## src/rtl/clk_sel_ctrl.sv

```systemverilog
// -----------------------------------------------------------------------------
// clk_sel_ctrl
//
// Generates the select for a downstream glitch-free two-input clock mux.
// Runs on an always-on reference clock. Each candidate clock delivers a
// divide-by-2 toggle that is synchronised and edge-counted over a fixed
// window. A clock is "alive" when its edge count falls inside
// [CNT_MIN, CNT_MAX]. The controller honours software requests, fails over
// automatically away from a dead selected clock, and holds off for SETTLE
// cycles after every change of sel so the mux handshake can complete.
//
// Optional build macro: CLK_SEL_STICKY_EN
//   Adds input fail_clr. An automatic failover sets a sticky lock that
//   freezes sel (no requests, no further failovers) until a fail_clr pulse.
//
// Ports:
//   clk       in   reference clock, always running
//   rst_n     in   asynchronous active-low reset
//   tgl_0     in   divide-by-2 toggle from the clk_0 domain (async)
//   tgl_1     in   divide-by-2 toggle from the clk_1 domain (async)
//   req_sel   in   software-requested source (level)
//   auto_en   in   enables automatic failover
//   fail_clr  in   (CLK_SEL_STICKY_EN only) clears the failover lock
//   sel       out  mux select, 0 = clk_0, 1 = clk_1 (registered)
//   busy      out  switch in progress; requests ignored
//   alive_0   out  clk_0 inside frequency window at last verdict
//   alive_1   out  clk_1 inside frequency window at last verdict
//   fail_irq  out  one-cycle pulse when the selected clock is lost
// -----------------------------------------------------------------------------
module clk_sel_ctrl #(
  parameter int unsigned WIN_LEN     = 200,
  parameter int unsigned WIN_W       = 8,
  parameter int unsigned CNT_MIN     = 40,
  parameter int unsigned CNT_MAX     = 60,
  parameter int unsigned SETTLE      = 16,
  parameter int unsigned SYNC_STAGES = 2
) (
  input  logic clk,
  input  logic rst_n,
  input  logic tgl_0,
  input  logic tgl_1,
  input  logic req_sel,
  input  logic auto_en,
`ifdef CLK_SEL_STICKY_EN
  input  logic fail_clr,
`endif
  output logic sel,
  output logic busy,
  output logic alive_0,
  output logic alive_1,
  output logic fail_irq
);

  localparam int unsigned WC_W = (WIN_LEN > 1) ? $clog2(WIN_LEN) : 1;
  localparam int unsigned ST_W = (SETTLE > 1) ? $clog2(SETTLE) : 1;

  localparam logic [WC_W-1:0]  WIN_LAST    = WC_W'(WIN_LEN - 1);
  localparam logic [WIN_W-1:0] CNT_LO      = WIN_W'(CNT_MIN);
  localparam logic [WIN_W-1:0] CNT_HI      = WIN_W'(CNT_MAX);
  localparam logic [ST_W-1:0]  SETTLE_LOAD = ST_W'(SETTLE - 1);

  typedef enum logic [1:0] {
    S_RUN,
    S_SWITCH,
    S_SETTLE
  } state_t;

  // ---------------------------------------------------------------------------
  // Activity / frequency monitor (independent of the FSM)
  // ---------------------------------------------------------------------------
  logic [SYNC_STAGES-1:0] r_sync [2];
  logic [1:0]             r_last;
  logic [WIN_W-1:0]       r_cnt  [2];
  logic [WC_W-1:0]        r_win;
  logic [1:0]             r_alive;
  logic                   r_fail_irq;

  logic [1:0]             w_tgl;
  logic [1:0]             w_tick;
  logic [1:0]             w_in_win;
  logic [WIN_W-1:0]       w_cnt_inc [2];
  logic                   w_verdict;

  assign w_tgl     = {tgl_1, tgl_0};
  assign w_verdict = (r_win == WIN_LAST);

  // The verdict uses the count including a tick arriving in the verdict cycle,
  // so the saturating increment is formed combinationally and reused both for
  // the counter update and the window comparison.
  always_comb begin
    w_tick   = '0;
    w_in_win = '0;
    for (int unsigned i = 0; i < 2; i++) begin
      w_cnt_inc[i] = r_cnt[i];
    end
    for (int unsigned i = 0; i < 2; i++) begin
      w_tick[i] = r_sync[i][SYNC_STAGES-1] ^ r_last[i];
      if (w_tick[i] && (r_cnt[i] != '1)) begin
        w_cnt_inc[i] = r_cnt[i] + 1'b1;
      end
      w_in_win[i] = (w_cnt_inc[i] >= CNT_LO) && (w_cnt_inc[i] <= CNT_HI);
    end
  end

  always_ff @(posedge clk or negedge rst_n) begin
    if (!rst_n) begin
      for (int unsigned i = 0; i < 2; i++) begin
        r_sync[i] <= '0;
        r_cnt[i]  <= '0;
      end
      r_last     <= '0;
      r_win      <= '0;
      r_alive    <= '0;
      r_fail_irq <= 1'b0;
    end else begin
      for (int unsigned i = 0; i < 2; i++) begin
        r_sync[i] <= {r_sync[i][SYNC_STAGES-2:0], w_tgl[i]};
        r_last[i] <= r_sync[i][SYNC_STAGES-1];
        r_cnt[i]  <= w_verdict ? '0 : w_cnt_inc[i];
      end
      r_win <= w_verdict ? '0 : r_win + 1'b1;
      if (w_verdict) begin
        r_alive <= w_in_win;
      end
      // Loss of the currently selected clock, independent of auto_en.
      r_fail_irq <= w_verdict && r_alive[r_sel] && !w_in_win[r_sel];
    end
  end

  // ---------------------------------------------------------------------------
  // Selection FSM
  // ---------------------------------------------------------------------------
  state_t           r_state;
  state_t           w_state_nxt;
  logic             r_sel;
  logic             r_busy;
  logic             r_target;
  logic [ST_W-1:0]  r_settle;

  logic             w_fo_cond;
  logic             w_req_cond;
  logic             w_hold;
  logic             w_start;
  logic             w_target;

`ifdef CLK_SEL_STICKY_EN
  logic r_lock;

  // Set only when a failover actually starts (lock clear, rule (a) wins).
  always_ff @(posedge clk or negedge rst_n) begin
    if (!rst_n) begin
      r_lock <= 1'b0;
    end else if ((r_state == S_RUN) && !r_lock && w_fo_cond) begin
      r_lock <= 1'b1;
    end else if (fail_clr) begin
      r_lock <= 1'b0;
    end
  end

  assign w_hold = r_lock;
`else
  assign w_hold = 1'b0;
`endif

  always_comb begin
    w_state_nxt = r_state;
    w_start     = 1'b0;
    w_target    = r_sel;
    w_fo_cond   = auto_en && !r_alive[r_sel] && r_alive[!r_sel];
    w_req_cond  = (req_sel != r_sel) && r_alive[req_sel];

    case (r_state)
      S_RUN: begin
        if (!w_hold) begin
          if (w_fo_cond) begin
            w_start  = 1'b1;
            w_target = !r_sel;
          end else if (w_req_cond) begin
            w_start  = 1'b1;
            w_target = req_sel;
          end
        end
        if (w_start) begin
          w_state_nxt = S_SWITCH;
        end
      end
      S_SWITCH: begin
        w_state_nxt = S_SETTLE;
      end
      S_SETTLE: begin
        if (r_settle == '0) begin
          w_state_nxt = S_RUN;
        end
      end
      default: begin
        w_state_nxt = S_RUN;
      end
    endcase
  end

  always_ff @(posedge clk or negedge rst_n) begin
    if (!rst_n) begin
      r_state  <= S_RUN;
      r_sel    <= 1'b0;
      r_busy   <= 1'b0;
      r_target <= 1'b0;
      r_settle <= '0;
    end else begin
      r_state <= w_state_nxt;
      r_busy  <= (w_state_nxt != S_RUN);
      if (w_start) begin
        r_target <= w_target;
      end
      case (r_state)
        S_SWITCH: begin
          r_sel    <= r_target;
          r_settle <= SETTLE_LOAD;
        end
        S_SETTLE: begin
          if (r_settle != '0) begin
            r_settle <= r_settle - 1'b1;
          end
        end
        default: begin
        end
      endcase
    end
  end

  assign sel      = r_sel;
  assign busy     = r_busy;
  assign alive_0  = r_alive[0];
  assign alive_1  = r_alive[1];
  assign fail_irq = r_fail_irq;

endmodule

```

## config.mk

```make
export PLATFORM = ihp-sg13g2
export DESIGN_NAME = clk_sel_ctrl
export DESIGN_NICKNAME = d
export VERILOG_FILES = /design/src/rtl/clk_sel_ctrl.sv
export SDC_FILE = /design/constraint.sdc
export NUM_CORES = 1
export LEC_CHECK = 0
export BUFFER_PORTS_ARGS = -buffer_cell sg13g2_buf_2
export CAP_MARGIN = 20
export CORE_MARGIN = 25
export CORE_UTILIZATION = 63
export CTS_CLUSTER_SIZE = 4
export DETAILED_ROUTE_END_ITERATION = 12
export MAX_ROUTING_LAYER = Metal4
export PLACE_DENSITY = 0.85
export SYNTH_ARGS = -nofsm -noshare
export SYNTH_HDL_FRONTEND = slang
export SYNTH_SLANG_ARGS = --single-unit
```

## constraint.sdc

```tcl
create_clock -name clk -period 2.25 [get_ports clk]
set_input_delay 0 -clock clk [delete_from_list [all_inputs] [get_ports clk]]
set_output_delay 0 -clock clk [all_outputs]
set_load 0.02 [all_outputs]
```

# Yosys cells after proc, flatten, opt, wreduce, memory -nomap -nowiden
# Index checks and enable logic that the tools add are counted.
dict set report totals {
  register_bits 42
  inputBits 6
  output_inout_bits 5
}
dict set report op_classes {
  addsub 4
  n_lt_le_gt_ge 7
  eq_ne 7
  n_mux 25
  n_bitwise 2
  n_reduce_logical 18
}
# cell count
set ops {}
lappend ops {{8-bit 2-to-1 mux} 5}
lappend ops {{8-bit by 1-bit adder with 8-bit output, second input constant} 3}
lappend ops {{8-bit by 6-bit greater-or-equal comparator with 1-bit output, second input constant} 2}
lappend ops {{8-bit by 6-bit <= comparator with 1-bit output, second input constant} 2}
lappend ops {{8-bit != test, second input constant} 2}
lappend ops {{1-bit 2-to-1 mux} 15}
lappend ops {{1-bit logical AND} 9}
lappend ops {{8-bit == test, second input constant} 1}
lappend ops {{4-bit case mux with 2 select lines} 1}
lappend ops {{1-bit by 2-bit less-than comparator with 1-bit output, second input constant} 3}
lappend ops {{2-bit case mux with 3 select lines} 1}
lappend ops {{4-bit zero test} 1}
lappend ops {{2-bit 2-to-1 mux} 2}
lappend ops {{4-bit 2-to-1 mux} 1}
lappend ops {{2-bit nonzero test} 2}
lappend ops {{4-bit nonzero test} 1}
lappend ops {{4-bit by 1-bit subtractor with 4-bit output, second input constant} 1}
lappend ops {{1-bit zero test} 3}
lappend ops {{2-bit by 1-bit == test with 1-bit output, second input constant} 1}
lappend ops {{2-bit == test, second input constant} 1}
lappend ops {{2-bit zero test} 1}
lappend ops {{2-bit != test, second input constant} 1}
lappend ops {{2-bit AND reduction} 1}
lappend ops {{1-bit bitwise XOR} 2}
lappend ops {{1-bit != test} 1}

# Logic depth before layout (Yosys ltp)
# Gate-level depths: netlist of the first run.
dict set report logic_depth {
  word_depth 10
  ltp_mapped 6
}

# Worst setup path after synthesis of the first run
# Ideal clock, no wire load.
dict set report synth_path {
  kind {register -> register}
  start {reg r_cnt[3] in the netlist's numbering}
  end {reg r_cnt[6] in the netlist's numbering}
  setup_time_ns 0.120
  arrival_ns 0.917
  path_slack_ns 1.213
  stages_incl_launch_ff 6
  path_buffers 0
  period_less_slack_ns 1.037
  path_cell_list {dfrbpq_1 -> and4_1 -> a221oi_1 -> nand4_1 -> xor2_1 -> nor2_2}
}
dict set report synth_via {
  elab_chain_len 4
  elab_cells_between_ends 5
  cone_classes {add/sub: 1; eq/ne: 1; mux: 2; reduce/logical: 1}
}
# item line
set synth_lines {}
lappend synth_lines {{start, declared} 73} ;# logic [WIN_W-1:0] r_cnt [2];
lappend synth_lines {{start signal, assigned by index} 119} ;# r_cnt[i] <= w_verdict ? '0 : w_cnt_inc[i];
lappend synth_lines {{parallel branches: the longest is 2 deep, another holds 8-bit by 1-bit adder with 8-bit output} n/a}
lappend synth_lines {{8-bit 2-to-1 mux *} 98} ;# if (w_tick[i] && (r_cnt[i] != '1)) begin
lappend synth_lines {{8-bit 2-to-1 mux *} 119}
# Every way passes the cells marked *.
# A chain may end at the register's enable or synchronous reset.

# Worst setup path after layout of the first run
dict set report layout_path {
  start {reg r_win[0]}
  end {reg r_cnt[5] in the netlist's numbering}
}
dict set report layout_via {
  elab_chain_len 2
}
# item line
set layout_lines {}
lappend layout_lines {{start, declared} 74} ;# logic [WC_W-1:0] r_win;
lappend layout_lines {{start signal, assigned} 121} ;# r_win <= w_verdict ? '0 : r_win + 1'b1;
lappend layout_lines {{8-bit == test} 85} ;# assign w_verdict = (r_win == WIN_LAST);
lappend layout_lines {{8-bit 2-to-1 mux} 119}
# No other way between the ends.

==> impl_metrics.csv, run 1 <==
group,metric,value,unit
status,status,"complete, no violations",
setup_path,crit_type,"reg2reg",
setup_path,crit_chain,"and3_1 > nand3_1 > nor2b_2 > buf_1 > buf_1 > nor2_1",
pwr,ir_worst_vdd,2.441,mV
setup_path,r2r-end,"r_cnt[5]",
global_route,grt_start_max_net_pins,9,
setup_path,crit_end,"r_cnt[5]",
sta,fin_skew,6.328,ps
sta,hold_viol_final,0,
setup_path,critPathArrivalTime,1350,ps
final_layout,finalNetCount,230,
global_route,antenna_found_initial,0,
sta,rsz0062_at_grt,"false",
clock_network,clk_pin_slew,40,ps
place,io_buffers,10,
floorplanning,die_h,124.8,um
setup_path,end_kind,"flip-flop",
yosys,syn_nets,200,
setup_path,timing.rr.start,"r_win[0]",
sta,layout_setup_ws,1007,ps
floorplanning,start_util,66.44,%
sta,final.period_utilization,55.24,%
sta,tightest_slew,307.0,ps
floorplanning,dieArea,0.01558,mm2
clock_network,cts_setup_buffers,0,
clock_network,clk_latency,230,ps
setup_path,crit_path_start_kind,"flip-flop",
place,dpl.hpwl,3483,um
routing,drtAntennaViolNets,0,
floorplanning,n_tap_cell,0,
final_layout,area_delta_synth_final,9.722,%
setup_path,crit_slowest_cell,"and3_1",
sta,setup_viol,0,
floorplanning,io_pins,11,
run,maxCapViolCount,0,
yosys,yosysTopAreaCellShare,58.33,%
yosys,syn_inst,194,
sta,drv_fanout,0,
final_layout,fillers,231,
final_layout,final_area,0.003870,mm2
yosys,ys_top_cells_by_area,"dfrbpq_1 58%, nor2_1 5.8%, a21oi_1 3.9%",
setup_path,critPathMaxFanout,8,
clock_network,cts.sinks,42,
final_layout,n_antenna_cell,0,
setup_path,rrSetupSlack,1010,ps
clock_network,cts_buffer_depth,2,
yosys,ys_seq_area_share,58.33,%
routing,drt_iter0_markers,48,
floorplanning,rows,19,
global_route,grtUsageTotal,6.531,%
sta,maxSlewHeadroom,87.76,%
routing,drtPass1Iterations,4,
floorplanning,die_x,124.8,um
yosys,syn_area,0.003527,mm2
clock_network,cts_tree,"built",
setup_path,worstPathRequired,2360,ps
setup_path,ff2ff_path_depth,6,
global_route,grt_pass1_vias,1438,
routing,routed_wl,4656,um
final_layout,ff_latch_area,0.002058,mm2
global_route,grt_pass1_wl,8280,um
yosys,synth-warning-count,1,
setup_path,crit_path_frequent_cell,"buf_1",
routing,drc,0,
place,dp_worst_setup_slack,1016,ps
clock_network,cts_buffers,9,
routing,num_vias,1432,
yosys,syn_area_per_cell,18.18,um2
pwr,p_leak,110.5,nW
worst_hold_path,hold_path.class,"in2reg",
yosys,synth_cell_types,28,
sta,timing.fmax,804.5,MHz
floorplanning,core-area,0.005309,mm2
routing,vias_per_cell,6.281,
final_layout,drive_gt1_share,9.649,%
yosys,yosysMostFrequentCell,"dfrbpq_1",
routing,routedWlPerCell,20.42,um
sta,fin_crit,1243,ps
yosys,synth_seq_cells,42,
clock_network,ctsHtreeMaxLevel,3,
yosys,synth_ff_type,"dfrbpq_1",
final_layout,multiInputGateArea,0.001419,mm2
yosys,yosys-top-cells-count,"42 x dfrbpq_1, 28 x nor2_1, 15 x a21oi_1",
setup_path,crit_path_max_incr_delay,230,ps
sta,slew_viol_final,0,
setup_path,cp-startpoint,"r_win[0]",
clock_network,cts_root_buf,"buf_4",
pwr,powerDensity,459.6,mW/mm2
place,placed_area,0.003658,mm2
yosys,yosysTopAreaCell,"dfrbpq_1",
global_route,overflow,0,
place,gp_congestion,0.5918,
sta,tns,0,ps
==> through the flow <==
step                total power, mW  instances  hold slack [ps]  util, %
floorplan                     1.399        194            32.23        -
global placement              1.457        210            91.18    68.90
detailed placement            1.465        210            91.09    68.90
CTS                           1.788        228            62.29    72.90
global route                  1.867        228            80.51    72.90
finish                        1.779        228            69.25    72.90
==> layout make-up <==
cell class / instances / area share (%)
clock inverters: 6 / 0.8439
repair buffers: 21 / 5.110
clock buffers: 9 / 3.376
inverters: 6 / 0.8439
flip-flops and latches: 42 / 53.16
multi-input cells: 144 / 36.66
==> state kept, by name, summed over array words and instances, names as in the netlist, 2 cells and up <==
signal and count:
r_settle 4, r_cnt 16, r_win 8, r_alive 2
r_last 2, r_sync 4, r_state 2
==> timing repair <==
action | 4_1_cts | 5_1_grt
endpoints found under the hold margin | 6 | 0
resized for setup | 0 | 0
hold buffers | 3 | 0
endpoints found under the setup margin | 0 | 0
==> worst min-delay path by stage <==
stage / start / to / slack [ps] / cells past startpoint
2_1_floorplan: tgl_1 / r_sync[0] / 30 / 0
3_3_place_gp: tgl_1 / r_sync[0] / 90 / 1
3_5_place_dp: tgl_1 / r_sync[0] / 90 / 1
4_1_cts: req_sel / r_state[0] / 60 / 3
5_1_grt: req_sel / r_state[0] / 80 / 3
6_report: req_sel / r_state[0] / 70 / 3
==> cells by family after synthesis <==
group | Yosys count | synth area share [%]
simple gates | 94 | 23.77
flops | 42 | 58.33
compound gates | 31 | 8.434
xor+xnor | 17 | 6.996
buf+inv | 8 | 1.440
mux | 2 | 1.029
==> where the power goes <==
part | internal (mW) | switching [mW]
Clock | 0.155 | 0.163
Sequential | 1.16 | 0.0972
Combinational | 0.0975 | 0.105
==> layout by cell type (no fill, tap or decap), types with 2 or more instances in the layout <==
cell           synthesis  layout
nor2_1                28      28
and4_1                 3       3
or3_1                  2       2
xor2_1                 9       9
or2_1                  2       2
a21oi_1               15      15
dlygate4sd3_1          0       3
inv_1                  6      12
mux2_1                 2       2
nand4_1                6       6
and3_1                 2       2
nand2b_1               4       4
nor2b_1                5       5
nand2_1               12      12
o21ai_1               11      11
nand3_1               14      14
dfrbpq_1              42      42
nor3_1                 7       7
buf_2                  2      10
and2_1                 4       4
buf_1                  0       8
buf_4                  0       9
a22oi_1                2       2
xnor2_1                8       8
a21o_1                 2       2
==> per-layer routing <==
metal,routed length [um],vias to the layer above,GRT usage (%)
Metal5,0,-,-
Metal4,165,0,0
Metal3,1981,28,6.996
Metal2,2508,641,12.46
Metal1,-,763,-
==> worst max-delay path: cells and delay by family, from the launching register on <==
kind / cells / cell delay, ps
and+or+nand+nor: 4 / 580
buffers and inverters: 2 / 330
DFF: 1 / 220
Note: power is estimated with default switching activity, not from simulation.
==> inputs of run 2 (changes only) <==
--- a/config.mk
+++ b/config.mk
@@ -8,11 +8,11 @@
 export BUFFER_PORTS_ARGS = -buffer_cell sg13g2_buf_2
 export CAP_MARGIN = 20
 export CORE_MARGIN = 25
-export CORE_UTILIZATION = 63
+export CORE_UTILIZATION = 53
 export CTS_CLUSTER_SIZE = 4
 export DETAILED_ROUTE_END_ITERATION = 12
 export MAX_ROUTING_LAYER = Metal4
-export PLACE_DENSITY = 0.85
+export PLACE_DENSITY = 0.76
 export SYNTH_ARGS = -nofsm -noshare
 export SYNTH_HDL_FRONTEND = slang
 export SYNTH_SLANG_ARGS = --single-unit
==> constraint.sdc (replaced) <==
create_clock -name clk -period 1 [get_ports clk]
set_input_delay 0 -clock clk [delete_from_list [all_inputs] [get_ports clk]]
set_output_delay 0 -clock clk [all_outputs]
set_load 0.02 [all_outputs]
==> run 2 against run 1 <==
The flow now finishes with violations (negative setup slack). Die area up 11%. Sequential power is 120% higher. Global-route usage is 0.32 points lower. First-iteration DRC count grew to 2.6 times the previous value. Clock power increased by 130%. Worst setup slack lost 1000 ps. Cell area up 6.0%. Critical path depth unchanged. Critical endpoint is now r_cnt[4]. Register-to-register slack got worse by 1000 ps. Fmax is 23% higher. Largest power group unchanged. Combinational power rose to 3.7 times the previous value. Routed wire length rose by 18%.
==> impl_metrics.csv, run 2 (synthesis results as in run 1) <==
group,metric,value,unit
clock_network,clk_pin_slew,50,ps
clock_network,cts_buffers,9,
routing,drc,0,
sta,setup_viol,2,
global_route,antenna_found_initial,0,
setup_path,crit_type,"reg2reg",
final_layout,finalNetCount,254,
sta,rsz0062_at_grt,"true",
setup_path,crit_path_start_kind,"flip-flop",
global_route,grtUsageTotal,6.215,%
sta,timing.fmax,988.1,MHz
routing,drt_iter0_markers,126,
run,maxCapViolCount,0,
floorplanning,die_h,131.6,um
sta,fin_worst_hold_slack,16.14,ps
global_route,grt_start_max_net_pins,9,
floorplanning,rows,21,
routing,drtAntennaViolNets,0,
sta,hold_viol_final,0,
pwr,ir_worst_vdd,8.718,mV
floorplanning,core-area,0.006439,mm2
global_route,overflow,0,
place,io_buffers,10,
floorplanning,start_util,54.78,%
final_layout,area_delta_synth_final,16.31,%
sta,tightest_slew,218.3,ps
routing,drtPass1Iterations,4,
final_layout,largest_register,"r_cnt",
routing,num_vias,1514,
clock_network,cts_buffer_depth,2,
place,dpl.hpwl,4080,um
sta,maxSlewHeadroom,91.29,%
sta,fin_skew,5.367,ps
setup_path,end_kind,"flip-flop",
sta,fin_crit,1012,ps
pwr,powerDensity,1025,mW/mm2
setup_path,worstPathRequired,1100,ps
setup_path,ff2ff_path_depth,6,
final_layout,n_antenna_cell,0,
floorplanning,n_tap_cell,0,
place,gp_congestion,0.5689,
place,placed_area,0.003796,mm2
final_layout,final_cell_mix,"35 x dfrbpq_1, 27 x nor2_1, 22 x buf_1",
global_route,grt_pass1_vias,1528,
final_layout,final_cells,252,
sta,drv_fanout,0,
final_layout,largest_reg_flops,16,
floorplanning,dieArea,0.01731,mm2
floorplanning,die_x,131.6,um
sta,layout_setup_ws,-12.08,ps
final_layout,fin_util,63.71,%
clock_network,cts.sinks,42,
sta,tns,-19.07,ps
routing,vias_per_cell,6.008,
sta,final.period_utilization,101.2,%
setup_path,critPathMaxFanout,4,
status,status,"finished with violations",
clock_network,cts_root_buf,"buf_4",
routing,routed_wl,5515,um
final_layout,drive_gt1_share,17.46,%
clock_network,ctsHtreeMaxLevel,3,
routing,routedWlPerCell,21.88,um
final_layout,layout_commonest_cell,"dfrbpq_1",
sta,slew_viol_final,0,
setup_path,critPathArrivalTime,1110,ps
worst_hold_path,hold_path.class,"in2async",
place,dp_worst_setup_slack,-31.66,ps
global_route,grt_pass1_wl,8906,um
clock_network,clk_latency,220,ps
final_layout,top_regs,"r_cnt (16), r_win (8)",
floorplanning,io_pins,11,
status,violations,"negative setup slack",
pwr,total_power,4.206,mW
pwr,p_leak,169.9,nW
final_layout,final_area,0.004102,mm2
place,place_inst,226,
clock_network,cts_tree,"built",
final_layout,fillers,314,
==> run 2: changes by cell type in the layout (fill, tap and decap cells not counted), sizes merged <==
cell	previous run	this run
buf	27	52
dlygate4sd3	3	2
==> run 2: area by class of cell <==
| cell class | instances | area (um2) | area share [%] |
|---|---|---|---|
| timing repair buffer | 45 | 397.4 | 9.686 |
| clock inverter | 6 | 32.66 | 0.7961 |
| sequential | 42 | 2070 | 50.46 |
| clock buffer | 9 | 130.6 | 3.184 |
| inverter | 6 | 32.66 | 0.7961 |
| multi-input combinational | 144 | 1439 | 35.07 |
==> run 2: where the power goes <==
group | internal (mW) | switching (mW) | total, mW
logic | 0.322 | 0.417 | 0.740
clock network | 0.348 | 0.375 | 0.723
registers | 2.62 | 0.121 | 2.74
total | 3.29 | 0.913 | 4.21
==> run 2: path summary, 6_finish.rpt <==
kind	slack (ps)	to	start
worst min-delay path	20	r_win[7]	rst_n
min in group clk	80	r_state[0]	req_sel
worst max-delay path	-10	r_cnt[4]	r_sync[1]
max in group asynchronous	630	busy	rst_n
worst max register to register	-10	r_cnt[4]	r_sync[1]
worst min register to register	200	r_sync[3]	r_sync[2]
==> run 2: repair_timing <==
action | in CTS | in global routing
endpoints found under the setup margin | 4 | 21
pin swaps | 2 | 19
setup buffers | 1 | 8
hold buffers | 2 | 0
gates resized for setup | 5 | 13
endpoints found under the hold margin | 2 | 0
==> run 2: layer usage <==
| layer | track usage (%) | routed length [um] |
|---|---|---|
| Metal3 | 6.225 | 2096 |
| Metal2 | 12.42 | 3322 |
| Metal5 | - | 0 |
| Metal4 | 0 | 97 |
==> run 2: worst max-delay path, stage by stage (launching register included) <==
cell      delay [ps]
dfrbpq_2         200
nand2b_1         100
a221oi_1         230
buf_2            140
nand2_2           50
xor2_1           100
nor2_1            60
==> inputs of run 3 (changes only) <==
--- a/config.mk
+++ b/config.mk
@@ -11,7 +11,6 @@
 export CORE_UTILIZATION = 53
 export CTS_CLUSTER_SIZE = 4
 export DETAILED_ROUTE_END_ITERATION = 12
-export MAX_ROUTING_LAYER = Metal4
 export PLACE_DENSITY = 0.76
 export SYNTH_ARGS = -nofsm -noshare
 export SYNTH_HDL_FRONTEND = slang
==> run 3 against run 2 <==
The flow still finishes with violations (negative setup slack). Critical path depth is the same. Global-route usage shrank 1.7 points. Fmax shrank 0.41%. Die area is the same. Largest cell class unchanged.
==> impl_metrics.csv, run 3 (synthesis results as in run 1) <==
group,metric,value,unit
status,status,"finished with violations",
status,violations,"negative setup slack",
final_layout,top_regs,"r_cnt (16), r_win (8)",
sta,fin_skew,5.064,ps
routing,vias_per_cell,6.119,
final_layout,layout_commonest_cell,"dfrbpq_1",
floorplanning,die_x,131.6,um
setup_path,timing.rr.start,"r_sync[1]",
setup_path,worstPathRequired,1100,ps
sta,setup_viol,2,
setup_path,crit_path_start_kind,"flip-flop",
setup_path,ff2ff_path_depth,6,
global_route,overflow,0,
global_route,grt_start_max_net_pins,9,
pwr,ir_worst_vdd,8.742,mV
place,place_inst,226,
clock_network,clk_pin_slew,50,ps
final_layout,area_delta_synth_final,16.31,%
pwr,p_leak,169.9,nW
clock_network,cts_buffers,9,
global_route,grt_pass1_wl,8877,um
setup_path,cp-startpoint,"r_sync[1]",
setup_path,critPathArrivalTime,1120,ps
global_route,grt_pass1_vias,1516,
pwr,powerDensity,1025,mW/mm2
final_layout,largest_reg_flops,16,
final_layout,final_cell_mix,"35 x dfrbpq_1, 27 x nor2_1, 22 x buf_1",
sta,timing.fmax,984.0,MHz
setup_path,crit_type,"reg2reg",
floorplanning,io_pins,11,
final_layout,fin_util,63.71,%
final_layout,n_antenna_cell,0,
clock_network,cts_tree,"built",
sta,rsz0062_at_grt,"true",
floorplanning,core-area,0.006439,mm2
place,io_buffers,10,
routing,routedWlPerCell,21.89,um
global_route,grtUsageTotal,4.469,%
final_layout,final_cells,252,
routing,num_vias,1542,
floorplanning,start_util,54.78,%
routing,drtAntennaViolNets,0,
place,gp_congestion,0.4647,
final_layout,largest_register,"r_cnt",
sta,slew_viol_final,0,
sta,drv_fanout,0,
clock_network,ctsHtreeMaxLevel,3,
final_layout,finalNetCount,254,
floorplanning,die_h,131.6,um
clock_network,cts_root_buf,"buf_4",
place,dpl.hpwl,4080,um
sta,tightest_slew,225.1,ps
worst_hold_path,hold_path.class,"in2async",
sta,hold_viol_final,0,
setup_path,critPathMaxFanout,4,
pwr,total_power,4.205,mW
clock_network,clk_latency,220,ps
sta,layout_setup_ws,-16.24,ps
floorplanning,n_tap_cell,0,
setup_path,end_kind,"flip-flop",
floorplanning,rows,21,
clock_network,cts_buffer_depth,2,
sta,maxSlewHeadroom,91.02,%
routing,routed_wl,5516,um
sta,final.period_utilization,101.6,%
global_route,antenna_found_initial,0,
sta,fin_crit,1016,ps
final_layout,drive_gt1_share,17.46,%
setup_path,rrSetupSlack,-20,ps
routing,drtPass1Iterations,4,
clock_network,cts.sinks,42,
run,maxCapViolCount,0,
routing,drt_iter0_markers,102,
routing,drc,0,
floorplanning,dieArea,0.01731,mm2
-- run 3: cell counts in the layout (fill, tap and decap cells not counted) --
Identical to the previous run, type by type.
-- run 3: routing by layer --
metal	wire length, um	GRT usage [%]	vias up
Metal2	3295	12.36	701
Metal4	126	0	0
Metal3	2094	6.245	25
Metal5	0	0	-
Metal1	-	-	816
-- run 3: final timing paths --
check,end
max in group asynchronous,r_state[1]
setup / recovery,r_cnt[4]
min in group clk,r_state[0]
hold reg to reg,r_sync[3]
hold / removal,r_win[7]
setup reg to reg,r_cnt[4]
-- run 3: final cells by class --
class                           instances  area (um2)
Timing Repair Buffer                   45       397.4
Inverter                                6       32.66
Fill cell                             314        2337
Sequential cell                        42        2070
Clock inverter                          6       32.66
Multi-Input combinational cell        144        1439
Clock buffer                            9       130.6
-- run 3: power by group --
group | switching (mW) | internal [mW] | total [mW]
logic | 0.416 | 0.322 | 0.739
registers | 0.123 | 2.62 | 2.74
clock network | 0.373 | 0.348 | 0.721
-- run 3: per-stage QoR --
| stage | hold slack [ps] | setup TNS, ps | worst slack (ps) | area, um2 |
|---|---|---|---|---|
| after CTS | 12.80 | -2.417 | -2.417 | 4010 |
| after global placement | 92.77 | 0 | 27.18 | 3796 |
| after global routing | 8.244 | -283.6 | -53.09 | 4102 |
| final | 16.96 | -27.32 | -16.24 | 4102 |
| after detailed placement | 91.68 | -37.41 | -31.66 | 3796 |
| after floorplan | 32.23 | 0 | 11.30 | 3531 |
-- run 3: timing repair --
item,CTS,global route
hold buffers,2,0
gates resized for setup,5,13
hold endpoints to repair,2,0
pin swaps,2,19
setup buffers,1,8
endpoints found under the setup margin,4,21
-- run 3: worst max-delay path, cell delays in order (launching register included) --
cell and delay, ps:
dfrbpq_2 200, nand2b_1 100, a221oi_1 230, buf_2 140, nand2_2 50, xor2_1 100, nor2_1 60
